$ cat src/rtl/cpu_pkg.sv
// Shared CPU definitions for the fetch-stage PC generator.
//   npc_op_e : next-PC source select driven by EX (3 bits; 6-7 behave as SEQ)
//   cause_e  : exception cause codes held in the cause register
//   RESET_PC_DEF / TRAP_VEC_DEF : default reset PC and trap handler entry
package cpu_pkg;

  typedef enum logic [2:0] {
    NPC_SEQ    = 3'd0,
    NPC_BRANCH = 3'd1,
    NPC_J      = 3'd2,
    NPC_JR     = 3'd3,
    NPC_TRAP   = 3'd4,
    NPC_ERET   = 3'd5
  } npc_op_e;

  typedef enum logic [1:0] {
    CAUSE_NONE     = 2'd0,
    CAUSE_TRAP     = 2'd1,
    CAUSE_MISALIGN = 2'd2
  } cause_e;

  localparam logic [31:0] RESET_PC_DEF = 32'h0000_3000;
  localparam logic [31:0] TRAP_VEC_DEF = 32'h0000_4180;

endpackage

$ cat src/rtl/pc_redirect_sel.sv
// Combinational redirect selector.
// Decodes the EX redirect request into a single candidate redirect.
//   npc_op_i      : next-PC operation (cpu_pkg::npc_op_e encoding)
//   zero_i        : branch condition for BRANCH
//   trap_req_i    : external exception request
//   branch_addr_i / jump_addr_i / rd0_i : BRANCH / J / JR targets
//   epc_i         : current exception PC (ERET target)
//   req_valid_o   : a redirect is requested this cycle
//   target_o      : redirect target
//   is_trap_o     : the redirect is a trap (captures epc/cause)
//   is_eret_o     : the redirect is an exception return (clears cause)
//   cause_o       : cause code to record on a trap
module pc_redirect_sel
  import cpu_pkg::*;
#(
  parameter int unsigned        ADDR_W      = 32,
  parameter int unsigned        INSTR_BYTES = 4,
  parameter logic [ADDR_W-1:0]  TRAP_VEC    = ADDR_W'(TRAP_VEC_DEF)
) (
  input  logic [2:0]        npc_op_i,
  input  logic              zero_i,
  input  logic              trap_req_i,
  input  logic [ADDR_W-1:0] branch_addr_i,
  input  logic [ADDR_W-1:0] jump_addr_i,
  input  logic [ADDR_W-1:0] rd0_i,
  input  logic [ADDR_W-1:0] epc_i,
  output logic              req_valid_o,
  output logic [ADDR_W-1:0] target_o,
  output logic              is_trap_o,
  output logic              is_eret_o,
  output logic [1:0]        cause_o
);

  // Low address bits that must be zero for an instruction-aligned target.
  localparam logic [ADDR_W-1:0] ALIGN_MASK = ADDR_W'(INSTR_BYTES - 1);

  logic              cand_valid;
  logic              cand_checked;
  logic [ADDR_W-1:0] cand_target;

  always_comb begin
    cand_valid   = 1'b0;
    cand_checked = 1'b0;
    cand_target  = '0;
    case (npc_op_i)
      NPC_BRANCH: begin
        cand_valid   = zero_i;
        cand_checked = 1'b1;
        cand_target  = branch_addr_i;
      end
      NPC_J: begin
        cand_valid   = 1'b1;
        cand_checked = 1'b1;
        cand_target  = jump_addr_i;
      end
      NPC_JR: begin
        cand_valid   = 1'b1;
        cand_checked = 1'b1;
        cand_target  = rd0_i;
      end
      NPC_ERET: begin
        cand_valid  = 1'b1;
        cand_target = epc_i;
      end
      default: ;
    endcase
  end

  always_comb begin
    req_valid_o = 1'b0;
    target_o    = '0;
    is_trap_o   = 1'b0;
    is_eret_o   = 1'b0;
    cause_o     = CAUSE_NONE;
    if (trap_req_i || (npc_op_i == NPC_TRAP)) begin
      req_valid_o = 1'b1;
      target_o    = TRAP_VEC;
      is_trap_o   = 1'b1;
      cause_o     = CAUSE_TRAP;
    end else if (cand_valid && cand_checked && ((cand_target & ALIGN_MASK) != '0)) begin
      req_valid_o = 1'b1;
      target_o    = TRAP_VEC;
      is_trap_o   = 1'b1;
      cause_o     = CAUSE_MISALIGN;
    end else if (cand_valid) begin
      req_valid_o = 1'b1;
      target_o    = cand_target;
      is_eret_o   = (npc_op_i == NPC_ERET);
    end
  end

endmodule

$ cat src/rtl/pc_gen_unit.sv
// Fetch-stage program-counter generator.
// Owns the fetch PC and the EPC/cause registers, and defers redirects that
// arrive while IF is stalled until the stall drops.
//   clk, rst          : clock (rising edge), async active-high reset
//   fetch_stall       : IF cannot take a new PC this cycle
//   npc_op, zero      : next-PC operation and branch condition from EX
//   branch_addr, jump_addr, rd0 : BRANCH / J / JR targets
//   ex_pc             : PC of the EX instruction, saved into epc on a trap
//   trap_req          : external exception request
//   pc, epc, cause    : fetch PC, exception PC, exception cause (registers)
//   pending           : a redirect is latched awaiting stall release
//   flush             : kill IF/ID this cycle (combinational)
module pc_gen_unit
  import cpu_pkg::*;
#(
  parameter int unsigned        ADDR_W      = 32,
  parameter int unsigned        INSTR_BYTES = 4,
  parameter logic [ADDR_W-1:0]  RESET_PC    = ADDR_W'(RESET_PC_DEF),
  parameter logic [ADDR_W-1:0]  TRAP_VEC    = ADDR_W'(TRAP_VEC_DEF)
) (
  input  logic              clk,
  input  logic              rst,
  input  logic              fetch_stall,
  input  logic [2:0]        npc_op,
  input  logic              zero,
  input  logic [ADDR_W-1:0] branch_addr,
  input  logic [ADDR_W-1:0] jump_addr,
  input  logic [ADDR_W-1:0] rd0,
  input  logic [ADDR_W-1:0] ex_pc,
  input  logic              trap_req,
  output logic [ADDR_W-1:0] pc,
  output logic [ADDR_W-1:0] epc,
  output logic [1:0]        cause,
  output logic              pending,
  output logic              flush
);

  logic [ADDR_W-1:0] pc_q, pc_d;
  logic [ADDR_W-1:0] epc_q, epc_d;
  logic [1:0]        cause_q, cause_d;
  logic              pending_q, pending_d;
  logic [ADDR_W-1:0] ptgt_q, ptgt_d;

  logic              req_valid;
  logic [ADDR_W-1:0] req_target;
  logic              req_is_trap;
  logic              req_is_eret;
  logic [1:0]        req_cause;
  logic              accepted;

  pc_redirect_sel #(
    .ADDR_W      (ADDR_W),
    .INSTR_BYTES (INSTR_BYTES),
    .TRAP_VEC    (TRAP_VEC)
  ) u_sel (
    .npc_op_i      (npc_op),
    .zero_i        (zero),
    .trap_req_i    (trap_req),
    .branch_addr_i (branch_addr),
    .jump_addr_i   (jump_addr),
    .rd0_i         (rd0),
    .epc_i         (epc_q),
    .req_valid_o   (req_valid),
    .target_o      (req_target),
    .is_trap_o     (req_is_trap),
    .is_eret_o     (req_is_eret),
    .cause_o       (req_cause)
  );

  // While a redirect is latched, younger non-trap requests come from a
  // flushed path; only traps may replace it.
  assign accepted = req_valid && (!pending_q || req_is_trap);

  always_comb begin
    pc_d      = pc_q;
    epc_d     = epc_q;
    cause_d   = cause_q;
    pending_d = pending_q;
    ptgt_d    = ptgt_q;

    if (fetch_stall) begin
      if (accepted) begin
        pending_d = 1'b1;
        ptgt_d    = req_target;
      end
    end else begin
      pending_d = 1'b0;
      if (accepted)       pc_d = req_target;
      else if (pending_q) pc_d = ptgt_q;
      else                pc_d = pc_q + ADDR_W'(INSTR_BYTES);
    end

    if (accepted && req_is_trap) begin
      epc_d   = ex_pc;
      cause_d = req_cause;
    end else if (accepted && req_is_eret) begin
      cause_d = CAUSE_NONE;
    end
  end

  always_ff @(posedge clk or posedge rst) begin
    if (rst) begin
      pc_q      <= RESET_PC;
      epc_q     <= '0;
      cause_q   <= CAUSE_NONE;
      pending_q <= 1'b0;
      ptgt_q    <= '0;
    end else begin
      pc_q      <= pc_d;
      epc_q     <= epc_d;
      cause_q   <= cause_d;
      pending_q <= pending_d;
      ptgt_q    <= ptgt_d;
    end
  end

  assign flush   = !rst && (accepted || (pending_q && !fetch_stall));
  assign pc      = pc_q;
  assign epc     = epc_q;
  assign cause   = cause_q;
  assign pending = pending_q;

endmodule

$ cat config.mk
export PLATFORM = asap7
export DESIGN_NAME = pc_gen_unit
export DESIGN_NICKNAME = d
export VERILOG_FILES = /design/src/rtl/cpu_pkg.sv /design/src/rtl/pc_redirect_sel.sv /design/src/rtl/pc_gen_unit.sv
export SDC_FILE = /design/constraint.sdc
export NUM_CORES = 1
export LEC_CHECK = 0
export BUFFER_PORTS_ARGS = -buffer_cell BUFx2_ASAP7_75t_R
export CAP_MARGIN = 20
export CORE_MARGIN = 0.5
export CORE_UTILIZATION = 44
export CORNER = WC
export DETAILED_ROUTE_END_ITERATION = 16
export PLACE_DENSITY = 0.73
export SETUP_SLACK_MARGIN = 20.0
export SYNTH_ARGS = -nofsm -noshare
export SYNTH_HDL_FRONTEND = slang
export SYNTH_SLANG_ARGS = --single-unit
$ cat constraint.sdc
# times in ps, capacitances in fF
create_clock -name clk -period 840 [get_ports clk]
set_input_delay 126 -clock clk [delete_from_list [all_inputs] [get_ports clk]]
set_output_delay 126 -clock clk [all_outputs]
set_load 3 [all_outputs]
==> impl_metrics.csv, run 1 <==
group,metric,value,unit
sta,grt_setup_unrepaired,"no",
die,pin_count,204,
die,start_util,44.49,%
sta,fmaxAchievable,1.438,GHz
clock_network,cts_num_sinks,99,
min_path,worstHoldPathType,"in -> reg",
logic_synthesis,post_synth_instance_area,91.45,sq um
logic_synthesis,synth.distinct_cells,32,
setup_path,cp-end-kind,"flip-flop",
sta,finalHoldWorstSlack,51.16,ps
final_layout,postLayoutCellArea,112.0,sq um
setup_path,timing.critical_path.slowest_cell_delay,124,ps
die,width_of_the_die,15.42,um
sta,timing.final.hold_violations,0,
final_layout,total_number_of_nets_in_the_final_design,1092,
detailed_routing,detail_route.vias_per_cell,7.272,
die,fp.dieArea,237.7,sq um
sta,worst-slew-pin-transition,264.4,ps
die,floorplan.core_area,205.5,sq um
status,status,"complete, no violations",
detailed_routing,detailroute.via_count,7752,
detailed_routing,route.final.wire_length,2325,um
clock_network,clkLatencyLatePin,98,ps
setup_path,timing.critical_path.cells,"OR4x1 -> OR4x1 -> OR4x1 -> OR3x1 -> OR4x1 -> AO21x1 -> AOI22x1",
clock_network,clkSlewWorstSetupHoldPaths,45,ps
clock_network,max-clock-path-buffers,2,
global_route,grt_pass1_wl,3609,um
final_layout,layout.cells.most_common,"BUFx2",
detailed_routing,drc_errors,0,
sta,setup_slack,144.7,ps
run,cap_violations,0,
final_layout,layout_common_cells,"212 x BUFx2, 123 x AO21x1, 99 x DFFASRHQNx1, 99 x TIEHIx1, 84 x INVx1",
clock_network,cts.htree.levels,3,
setup_path,worstPathMaxFanout,13,
detailed_routing,detailroute.wirelength.m3,1046,um
final_layout,instances_no_fill,1066,
setup_path,type_of_the_worst_setup_path,"reg -> reg",
power_and_ir_drop,p_per_area,2224,mW/mm^2
setup_path,cp_slowest_cell,"DFFASRHQNx1",
clock_network,number_of_buffers_inserted_by_hold_repair_at_cts,0,
setup_path,worstPathArrival,759,ps
place,place.detailed.hpwl,1738,um
logic_synthesis,flip_flop_and_latch_count_after_synthesis,99,
detailed_routing,topRoutingLayerUsed,"M5",
power_and_ir_drop,vdd_drop_max,0.0008720,V
final_layout,area_delta_synth_final,22.45,%
die,rows,53,
die,floorplan.die.height,15.42,um
logic_synthesis,synthesis.instances,687,
sta,finalMaxSlewViolations,0,
global_route,pin_count_of_the_biggest_net_entering_global_routing,58,
setup_path,path_common_cell,"OR4x1",
setup_path,start_kind,"flip-flop",
sta,slew_headroom,17.37,%
clock_network,cts_made_buffers,9,
logic_synthesis,syn_avg_cell_area,0.1331,sq um
place,pre_cts_slack,108.1,ps
clock_network,tritoncts,"done",
place,port_buffers,203,
sta,setup-tns-final,0,ps
global_route,grt_util_all_layers,11.75,%
detailed_routing,firstDrtPassIters,4,
sta,finalClockSkew,7.317,ps
logic_synthesis,async_flop_share,100.0,%
clock_network,post_cts.resized_instances,0,
final_layout,drive_above_1_share,33.44,%
global_route,first_global_vias,7099,
power_and_ir_drop,cellLeakagePower,1053,nW
detailed_routing,m4_wirelength,299,um
final_layout,insertedDiodeCount,0,
logic_synthesis,dominantRegCellSynth,"DFFASRHQNx1",
detailed_routing,drt_iter0_markers,211,
setup_path,crit_path_required_time,904,ps
sta,count_of_final_setup_violators,0,
global_route,globalRoute.totalOverflow,0,
logic_synthesis,sequential_share_of_the_synthesized_area,41.04,%
detailed_routing,routed_wire_length_per_instance,2.181,um
clock_network,root_buffer,"BUFx4",
sta,period_minus_slack,695.3,ps
sta,period_share,82.78,%
place,place.gp.congestion,0.5768,
place,dpl_cell_area,110.6,sq um
logic_synthesis,yosysWarningCount,1,
clock_network,cts.repair_timing.setup_buffer_count,0,
detailed_routing,ant_nets,0,
place,numPlacedInstances,1051,
final_layout,fill_cells,1172,
detailed_routing,routedLengthm2,885,um
==> where the power goes <==
group,total (mW),internal [mW],leakage [nW],switching [mW]
logic,0.0912,0.0414,814,0.0490
registers,0.102,0.0919,217,0.00977
clock network,0.0559,0.0189,22.0,0.0370
==> cells in the mapped netlist, types with 4 or more instances <==
| master | number | area [sq um] |
|---|---|---|
| AND2x2 | 10 | 0.8748 |
| AND3x1 | 25 | 2.187 |
| AO21x1 | 124 | 10.85 |
| AO221x1 | 17 | 2.479 |
| AO22x1 | 29 | 3.805 |
| AO32x1 | 25 | 2.916 |
| AOI21x1 | 4 | 0.4666 |
| BUFx2 | 53 | 3.864 |
| DFFASRHQNx1 | 99 | 37.53 |
| INVx1 | 86 | 3.762 |
| NAND2x1 | 11 | 0.9623 |
| NOR2x1 | 62 | 5.424 |
| OA211x2 | 11 | 1.283 |
| OA21x2 | 37 | 3.776 |
| OA22x2 | 4 | 0.5832 |
| OAI21x1 | 19 | 2.216 |
| OR2x2 | 7 | 0.6124 |
| OR3x1 | 18 | 1.575 |
| OR4x1 | 16 | 1.633 |
| XNOR2x2 | 14 | 2.245 |
==> routing by layer <==
metal	vias up	track usage, %
M2	4150	28.59
M3	623	21.74
M7	-	0
M4	124	4.310
M6	0	0
M1	2855	-
M5	0	3.369
==> sequential cells by signal, indices dropped and copies added, names as in the netlist <==
name	cells
cause	2
ptgt_q	32
epc	32
pc	32
pending	1
==> kinds of logic after synthesis <==
group / Yosys count / share of synthesized area, %
other: 1 / 0.04783
and+or+nand+nor: 151 / 14.81
buffers and inverters: 142 / 8.753
AOI/OAI and AO/OA: 278 / 32.53
xor gates and xnor gates: 16 / 2.822
DFF: 99 / 41.04
==> stage by stage <==
stage	utilization (%)	power [mW]
floorplan	-	0.1697
CTS	54.48	0.2489
global route	54.48	0.2572
finish	54.48	0.2490
detailed placement	53.79	0.1951
global placement	53.79	0.1944
==> path summary, 6_finish.rpt <==
check	start	endpoint	slack (ps)	depth (start not counted)
setup / recovery	pc[2]	pc[31]	145	7
max in group asynchronous	rst	pc[13]	554	3
hold / removal	ex_pc[6]	epc[6]	51	2
min in group asynchronous	rst	epc[4]	54	2
hold reg to reg	ptgt_q[0]	ptgt_q[0]	82	1
setup reg to reg	pc[2]	pc[31]	145	7
==> area by class of cell <==
type | count | area, sq um | area share, %
inverter | 86 | 3.820 | 3.411
tie | 99 | 4.330 | 3.867
clock buffer | 11 | 1.064 | 0.9505
timing repair buffer | 216 | 15.92 | 14.22
sequential | 99 | 37.53 | 33.52
tap | 106 | 3.091 | 2.760
multi-input combinational | 445 | 45.88 | 40.98
clock inverter | 4 | 0.3353 | 0.2995
==> critical path: cells and delay by family, from the launching register on <==
family | cells | cell delay [ps]
flip-flops | 1 | 124
AO/OA/AOI/OAI | 2 | 59
AND/OR/NAND/NOR | 5 | 475
No activity file was read; power rests on OpenSTA's default activity.
==> run 2: changes to the inputs <==
clock period = 610 ps   (was 840 ps; I/O delays follow)
==> impl_metrics.csv, run 2 (synthesis gave the netlist of run 1 again) <==
group,metric,value,unit
clock_network,cts.htree.levels,3,
power_and_ir_drop,p_per_area,3153,mW/mm^2
place,place.gp.congestion,0.5757,
global_route,pin_count_of_the_biggest_net_entering_global_routing,71,
clock_network,max-clock-path-buffers,2,
power_and_ir_drop,total_switching_power,0.1343,mW
power_and_ir_drop,vdd_drop_max,0.001604,V
die,pin_count,204,
detailed_routing,route.final.wire_length,2293,um
detailed_routing,detailroute.via_count,7809,
setup_path,path_common_cell,"OR4x1",
setup_path,worstPathArrival,646,ps
clock_network,clkSlewWorstSetupHoldPaths,48,ps
place,port_buffers,203,
power_and_ir_drop,power.internal,0.2240,mW
die,fp.dieArea,237.7,sq um
detailed_routing,detail_route.vias_per_cell,7.197,
power_and_ir_drop,total_power,0.3594,mW
setup_path,start_kind,"flip-flop",
detailed_routing,routed_wire_length_per_instance,2.113,um
setup_path,cp_slowest_cell,"DFFASRHQNx1",
setup_path,critical_path.n_buffers_inverters,1,
die,floorplan.die.height,15.42,um
detailed_routing,drt_iter0_markers,228,
detailed_routing,routedLengthm2,898,um
final_layout,layout_common_cells,"225 x BUFx2, 122 x AO21x1, 99 x DFFASRHQNx1, 99 x TIEHIx1, 84 x INVx1",
setup_path,critical_path_cell_count,8,
sta,fmaxAchievable,1.741,GHz
place,pre_cts_slack,34.47,ps
sta,period_minus_slack,574.3,ps
clock_network,root_buffer,"BUFx4",
detailed_routing,ant_nets,0,
setup_path,type_of_the_worst_setup_path,"reg -> reg",
place,numPlacedInstances,1068,
sta,slew_headroom,34.30,%
detailed_routing,firstDrtPassIters,4,
clock_network,number_of_buffers_inserted_by_hold_repair_at_cts,0,
sta,finalHoldWorstSlack,7.051,ps
final_layout,insertedDiodeCount,0,
die,floorplan.core_area,205.5,sq um
place,place.detailed.hpwl,1726,um
setup_path,crit_path_start,"pc[9]",
final_layout,layout.cells.most_common,"BUFx2",
setup_path,critical_path.reg2reg.startpoint,"pc[9]",
setup_path,r2r_setup_slack,36,ps
sta,setup_slack,35.66,ps
global_route,globalRoute.totalOverflow,0,
status,status,"complete, no violations",
sta,finalClockSkew,8.263,ps
clock_network,cts_num_sinks,99,
die,rows,53,
detailed_routing,drc_errors,0,
detailed_routing,detailroute.wirelength.m3,1020,um
global_route,grt_pass1_wl,3604,um
power_and_ir_drop,share_of_total_power_in_combinational_logic,35.7,%
setup_path,cp-end-kind,"flip-flop",
run,cap_violations,0,
sta,setup-tns-final,0,ps
die,start_util,44.49,%
setup_path,endpoint,"pc[20]",
setup_path,timing.critical_path.cells,"OR4x1 -> OR4x1 -> OR4x2 -> BUFx3 -> OR3x1 -> XNOR2x2 -> AO21x1 -> AO22x1",
power_and_ir_drop,pwr-share-clk,25.7,%
global_route,grt_util_all_layers,11.64,%
final_layout,instances_no_fill,1085,
final_layout,drive_above_1_share,34.93,%
min_path,worstHoldPathType,"in -> async",
power_and_ir_drop,power_switching_share,37.37,%
clock_network,cts_made_buffers,9,
sta,worst-slew-pin-transition,210.3,ps
setup_path,cpLargestDelayFamily,"simple AND/OR/NAND/NOR gates",
setup_path,worstPathMaxFanout,8,
power_and_ir_drop,share_seq_of_total_power,38.6,%
final_layout,area_delta_synth_final,24.66,%
setup_path,crit_path_required_time,682,ps
sta,period_share,94.15,%
detailed_routing,m4_wirelength,273,um
final_layout,total_number_of_nets_in_the_final_design,1110,
power_and_ir_drop,cellLeakagePower,1095,nW
setup_path,worst_r2r_endpoint,"pc[20]",
sta,count_of_final_setup_violators,0,
die,width_of_the_die,15.42,um
global_route,first_global_vias,7144,
sta,grt_setup_unrepaired,"no",
sta,finalMaxSlewViolations,0,
sta,timing.final.hold_violations,0,
setup_path,rr_worst_depth,8,
clock_network,tritoncts,"done",
clock_network,clkLatencyLatePin,100,ps
setup_path,timing.critical_path.slowest_cell_delay,107,ps
## run 2: how the worst min path moves through the flow
stage,startpoint,to,slack (ps),depth (start not counted)
2_1_floorplan,ptgt_q[0],ptgt_q[0],78,1
3_3_place_gp,ptgt_q[1],ptgt_q[1],82,1
3_5_place_dp,ptgt_q[0],ptgt_q[0],83,1
4_1_cts,rst,epc[6],10,2
5_1_grt,rst,epc[6],3,2
6_report,rst,epc[9],7,2
## run 2: stage by stage
stage | utilization (%) | instance area (sq um)
after floorplan | - | 95.75
after global placement | 54.50 | 112.0
after detailed placement | 54.50 | 112.0
after CTS | 55.41 | 113.9
after global routing | 55.46 | 114.0
final | 55.46 | 114.0
## run 2: timing repair
item	CTS	global route
setup buffers	0	1
setup endpoints to repair	0	2
resized for setup	0	2
## run 2: final cells by class
class / instances / area, sq um
clock buffers: 12 / 1.502
fillers: 1195 / 91.55
flip-flops and latches: 99 / 37.53
well taps: 106 / 3.091
tie cells: 99 / 4.330
multi-input cells: 445 / 45.91
repair buffers: 234 / 17.45
clock inverters: 4 / 0.3645
inverters: 86 / 3.820
## run 2: routing by layer
| metal | track usage, % | part of all wire (%) |
|---|---|---|
| M5 | 3.488 | 4.4 |
| M4 | 3.999 | 12 |
| M6 | 0 | 0 |
| M2 | 29.35 | 39 |
| M3 | 20.80 | 44 |
| M7 | 0 | 0 |
## run 2: worst reg2reg max path: stages, from the launching register on
cell	delay, ps
DFFASRHQNx1	107
OR4x1	72
OR4x1	72
OR4x2	92
BUFx3	48
OR3x1	54
XNOR2x2	46
AO21x1	26
AO22x1	31
## run 2: power by group through the flow
stage | logic, mW | clock network (mW) | registers, mW
2_1_floorplan | 0.0920 | 0 | 0.141
3_3_place_gp | 0.127 | 0 | 0.142
3_5_place_dp | 0.128 | 0 | 0.142
4_1_cts | 0.128 | 0.0927 | 0.139
5_1_grt | 0.135 | 0.0970 | 0.140
6_report | 0.128 | 0.0922 | 0.139
==> run 3: changes to the inputs <==
CELL_PAD_IN_SITES_DETAIL_PLACEMENT = 1   (was not set)
CELL_PAD_IN_SITES_GLOBAL_PLACEMENT = 2   (was not set)
CORE_UTILIZATION = 31   (was 44)
CTS_CLUSTER_SIZE = 40   (was not set)
PLACE_DENSITY = not set   (was 0.73)
PLACE_DENSITY_LB_ADDON = 0.1   (was not set)
==> impl_metrics.csv, run 3 (synthesis gave the netlist of run 1 again) <==
group,metric,value,unit
detailed_routing,detailroute.via_count,7756,
clock_network,cts_made_buffers,9,
die,width_of_the_die,18.18,um
global_route,globalRoute.totalOverflow,0,
run,cap_violations,0,
die,floorplan.die.height,18.18,um
sta,timing.final.hold_violations,0,
clock_network,root_buffer,"BUFx4",
setup_path,cp_slowest_cell,"DFFASRHQNx1",
setup_path,start_kind,"flip-flop",
setup_path,worstPathMaxFanout,6,
global_route,first_global_vias,7250,
clock_network,cts.htree.levels,3,
final_layout,insertedDiodeCount,0,
sta,fmaxAchievable,1.772,GHz
setup_path,critical_path.reg2reg.startpoint,"pc[9]",
power_and_ir_drop,p_per_area,3117,mW/mm^2
place,place.gp.congestion,0.5656,
final_layout,total_number_of_nets_in_the_final_design,1117,
final_layout,multiInputGateArea,45.90,sq um
detailed_routing,drt_iter0_markers,136,
clock_network,tritoncts,"done",
sta,slew_headroom,38.59,%
clock_network,clkSlewWorstSetupHoldPaths,47,ps
die,start_util,31.41,%
setup_path,path_common_cell,"OR4x1",
setup_path,worstPathArrival,638,ps
global_route,grt_util_all_layers,9.934,%
detailed_routing,route.final.wire_length,2679,um
power_and_ir_drop,vdd_drop_max,0.0009251,V
sta,count_of_final_setup_violators,0,
clock_network,clkLatencyLatePin,101,ps
place,port_buffers,203,
sta,period_minus_slack,564.4,ps
final_layout,layout_common_cells,"229 x BUFx2, 123 x AO21x1, 99 x DFFASRHQNx1, 99 x TIEHIx1, 84 x INVx1",
setup_path,r2r_setup_slack,46,ps
sta,grt_setup_unrepaired,"no",
final_layout,fill_cells,1910,
die,fp.dieArea,330.3,sq um
sta,finalMaxSlewViolations,0,
setup_path,crit_path_required_time,684,ps
final_layout,area_delta_synth_final,25.83,%
place,place.detailed.hpwl,2014,um
final_layout,sequential_cell_area,37.53,sq um
sta,period_share,92.53,%
die,rows,63,
detailed_routing,firstDrtPassIters,4,
global_route,grt_pass1_wl,3998,um
setup_path,type_of_the_worst_setup_path,"reg -> reg",
min_path,worst_hold_depth,2,
setup_path,worst_r2r_endpoint,"pc[28]",
place,pre_cts_slack,27.65,ps
sta,worst-slew-pin-transition,196.5,ps
min_path,timing.hold.worst_endpoint,"epc[12]",
min_path,worstHoldPathType,"in -> reg",
sta,finalClockSkew,8.520,ps
global_route,pin_count_of_the_biggest_net_entering_global_routing,61,
detailed_routing,ant_nets,0,
clock_network,max-clock-path-buffers,2,
min_path,min_from,"ex_pc[12]",
power_and_ir_drop,cellLeakagePower,1103,nW
setup_path,timing.critical_path.slowest_cell_delay,103,ps
final_layout,layout.cells.most_common,"BUFx2",
setup_path,cp-end-kind,"flip-flop",
setup_path,rr_worst_depth,8,
detailed_routing,detail_route.vias_per_cell,6.975,
status,status,"complete, no violations",
sta,setup_slack,45.58,ps
final_layout,drive_above_1_share,35.29,%
detailed_routing,drc_errors,0,
setup_path,timing.critical_path.cells,"OR4x1 -> OR4x1 -> OR4x2 -> BUFx3 -> OR4x1 -> XNOR2x2 -> AO21x1 -> AO22x1",
clock_network,cts_num_sinks,99,
sta,finalHoldWorstSlack,12.23,ps
die,pin_count,204,
die,floorplan.core_area,291.2,sq um
detailed_routing,routed_wire_length_per_instance,2.409,um
-- run 3: cell count changes in the layout (fill, tap and decap cells not counted), sizes merged --
cell / previous run / this run
BUF: 246 / 253
-- run 3: timing repair --
| item | 4_1_cts | 5_1_grt |
|---|---|---|
| endpoints found under the setup margin | 0 | 2 |
| setup buffers | 0 | 3 |
| resized for setup | 0 | 1 |
| endpoints found under the hold margin | 12 | 0 |
| hold buffers | 1 | 0 |
-- run 3: worst max-delay path: cells and delay by family, from the launching register on --
kind	cells	cell delay [ps]
AO/OA/AOI/OAI	2	58
XOR/XNOR	1	45
buffers and inverters	1	41
flip-flops	1	103
AND/OR/NAND/NOR	4	290
-- run 3: power breakdown --
part	switching, mW	internal, mW	leakage [nW]	total, mW
clock network	0.0547	0.0350	30.1	0.0897
logic	0.0703	0.0592	856	0.130
registers	0.0118	0.127	217	0.139
total	0.137	0.221	1100	0.359
-- run 3: layout make-up --
cell class / count / area share, %
Clock buffer: 12 / 1.191
Clock inverter: 4 / 0.3421
Inverter: 86 / 3.320
Multi-Input combinational cell: 445 / 39.89
Sequential cell: 99 / 32.62
Tap cell: 126 / 3.193
Tie cell: 99 / 3.763
Timing Repair Buffer: 241 / 15.69
-- run 3: per-layer routing --
layer	vias up	routed length [um]	global-route usage (%)
M7	-	0	0
M5	2	117	3.043
M6	0	0	0
M1	2906	-	-
M4	127	276	4.505
M3	423	1092	16.44
M2	4298	1192	25.55
-- run 3: worst max path at each step --
| stage | startpoint | to | slack (ps) |
|---|---|---|---|
| 6_report | pc[9] | pc[28] | 46 |
| 5_1_grt | pc[4] | pc[25] | 29 |
| 4_1_cts | pc[9] | pc[20] | 22 |
| 3_5_place_dp | pc[9] | pc[20] | 28 |
| 3_3_place_gp | pc[9] | pc[20] | 31 |
| 2_1_floorplan | pc[2] | pc[31] | -14 |
-- run 3: per-stage QoR --
step           TNS, ps  cell area (sq um)  utilization (%)  std cells  power (mW)
2_1_floorplan   -18.89              95.75                -        785      0.2333
3_3_place_gp         0              113.0            38.80       1092      0.2726
3_5_place_dp         0              113.0            38.80       1092      0.2728
4_1_cts              0              114.8            39.43       1109      0.3618
5_1_grt              0              115.1            39.52       1112      0.3739
6_report             0              115.1            39.52       1112      0.3586
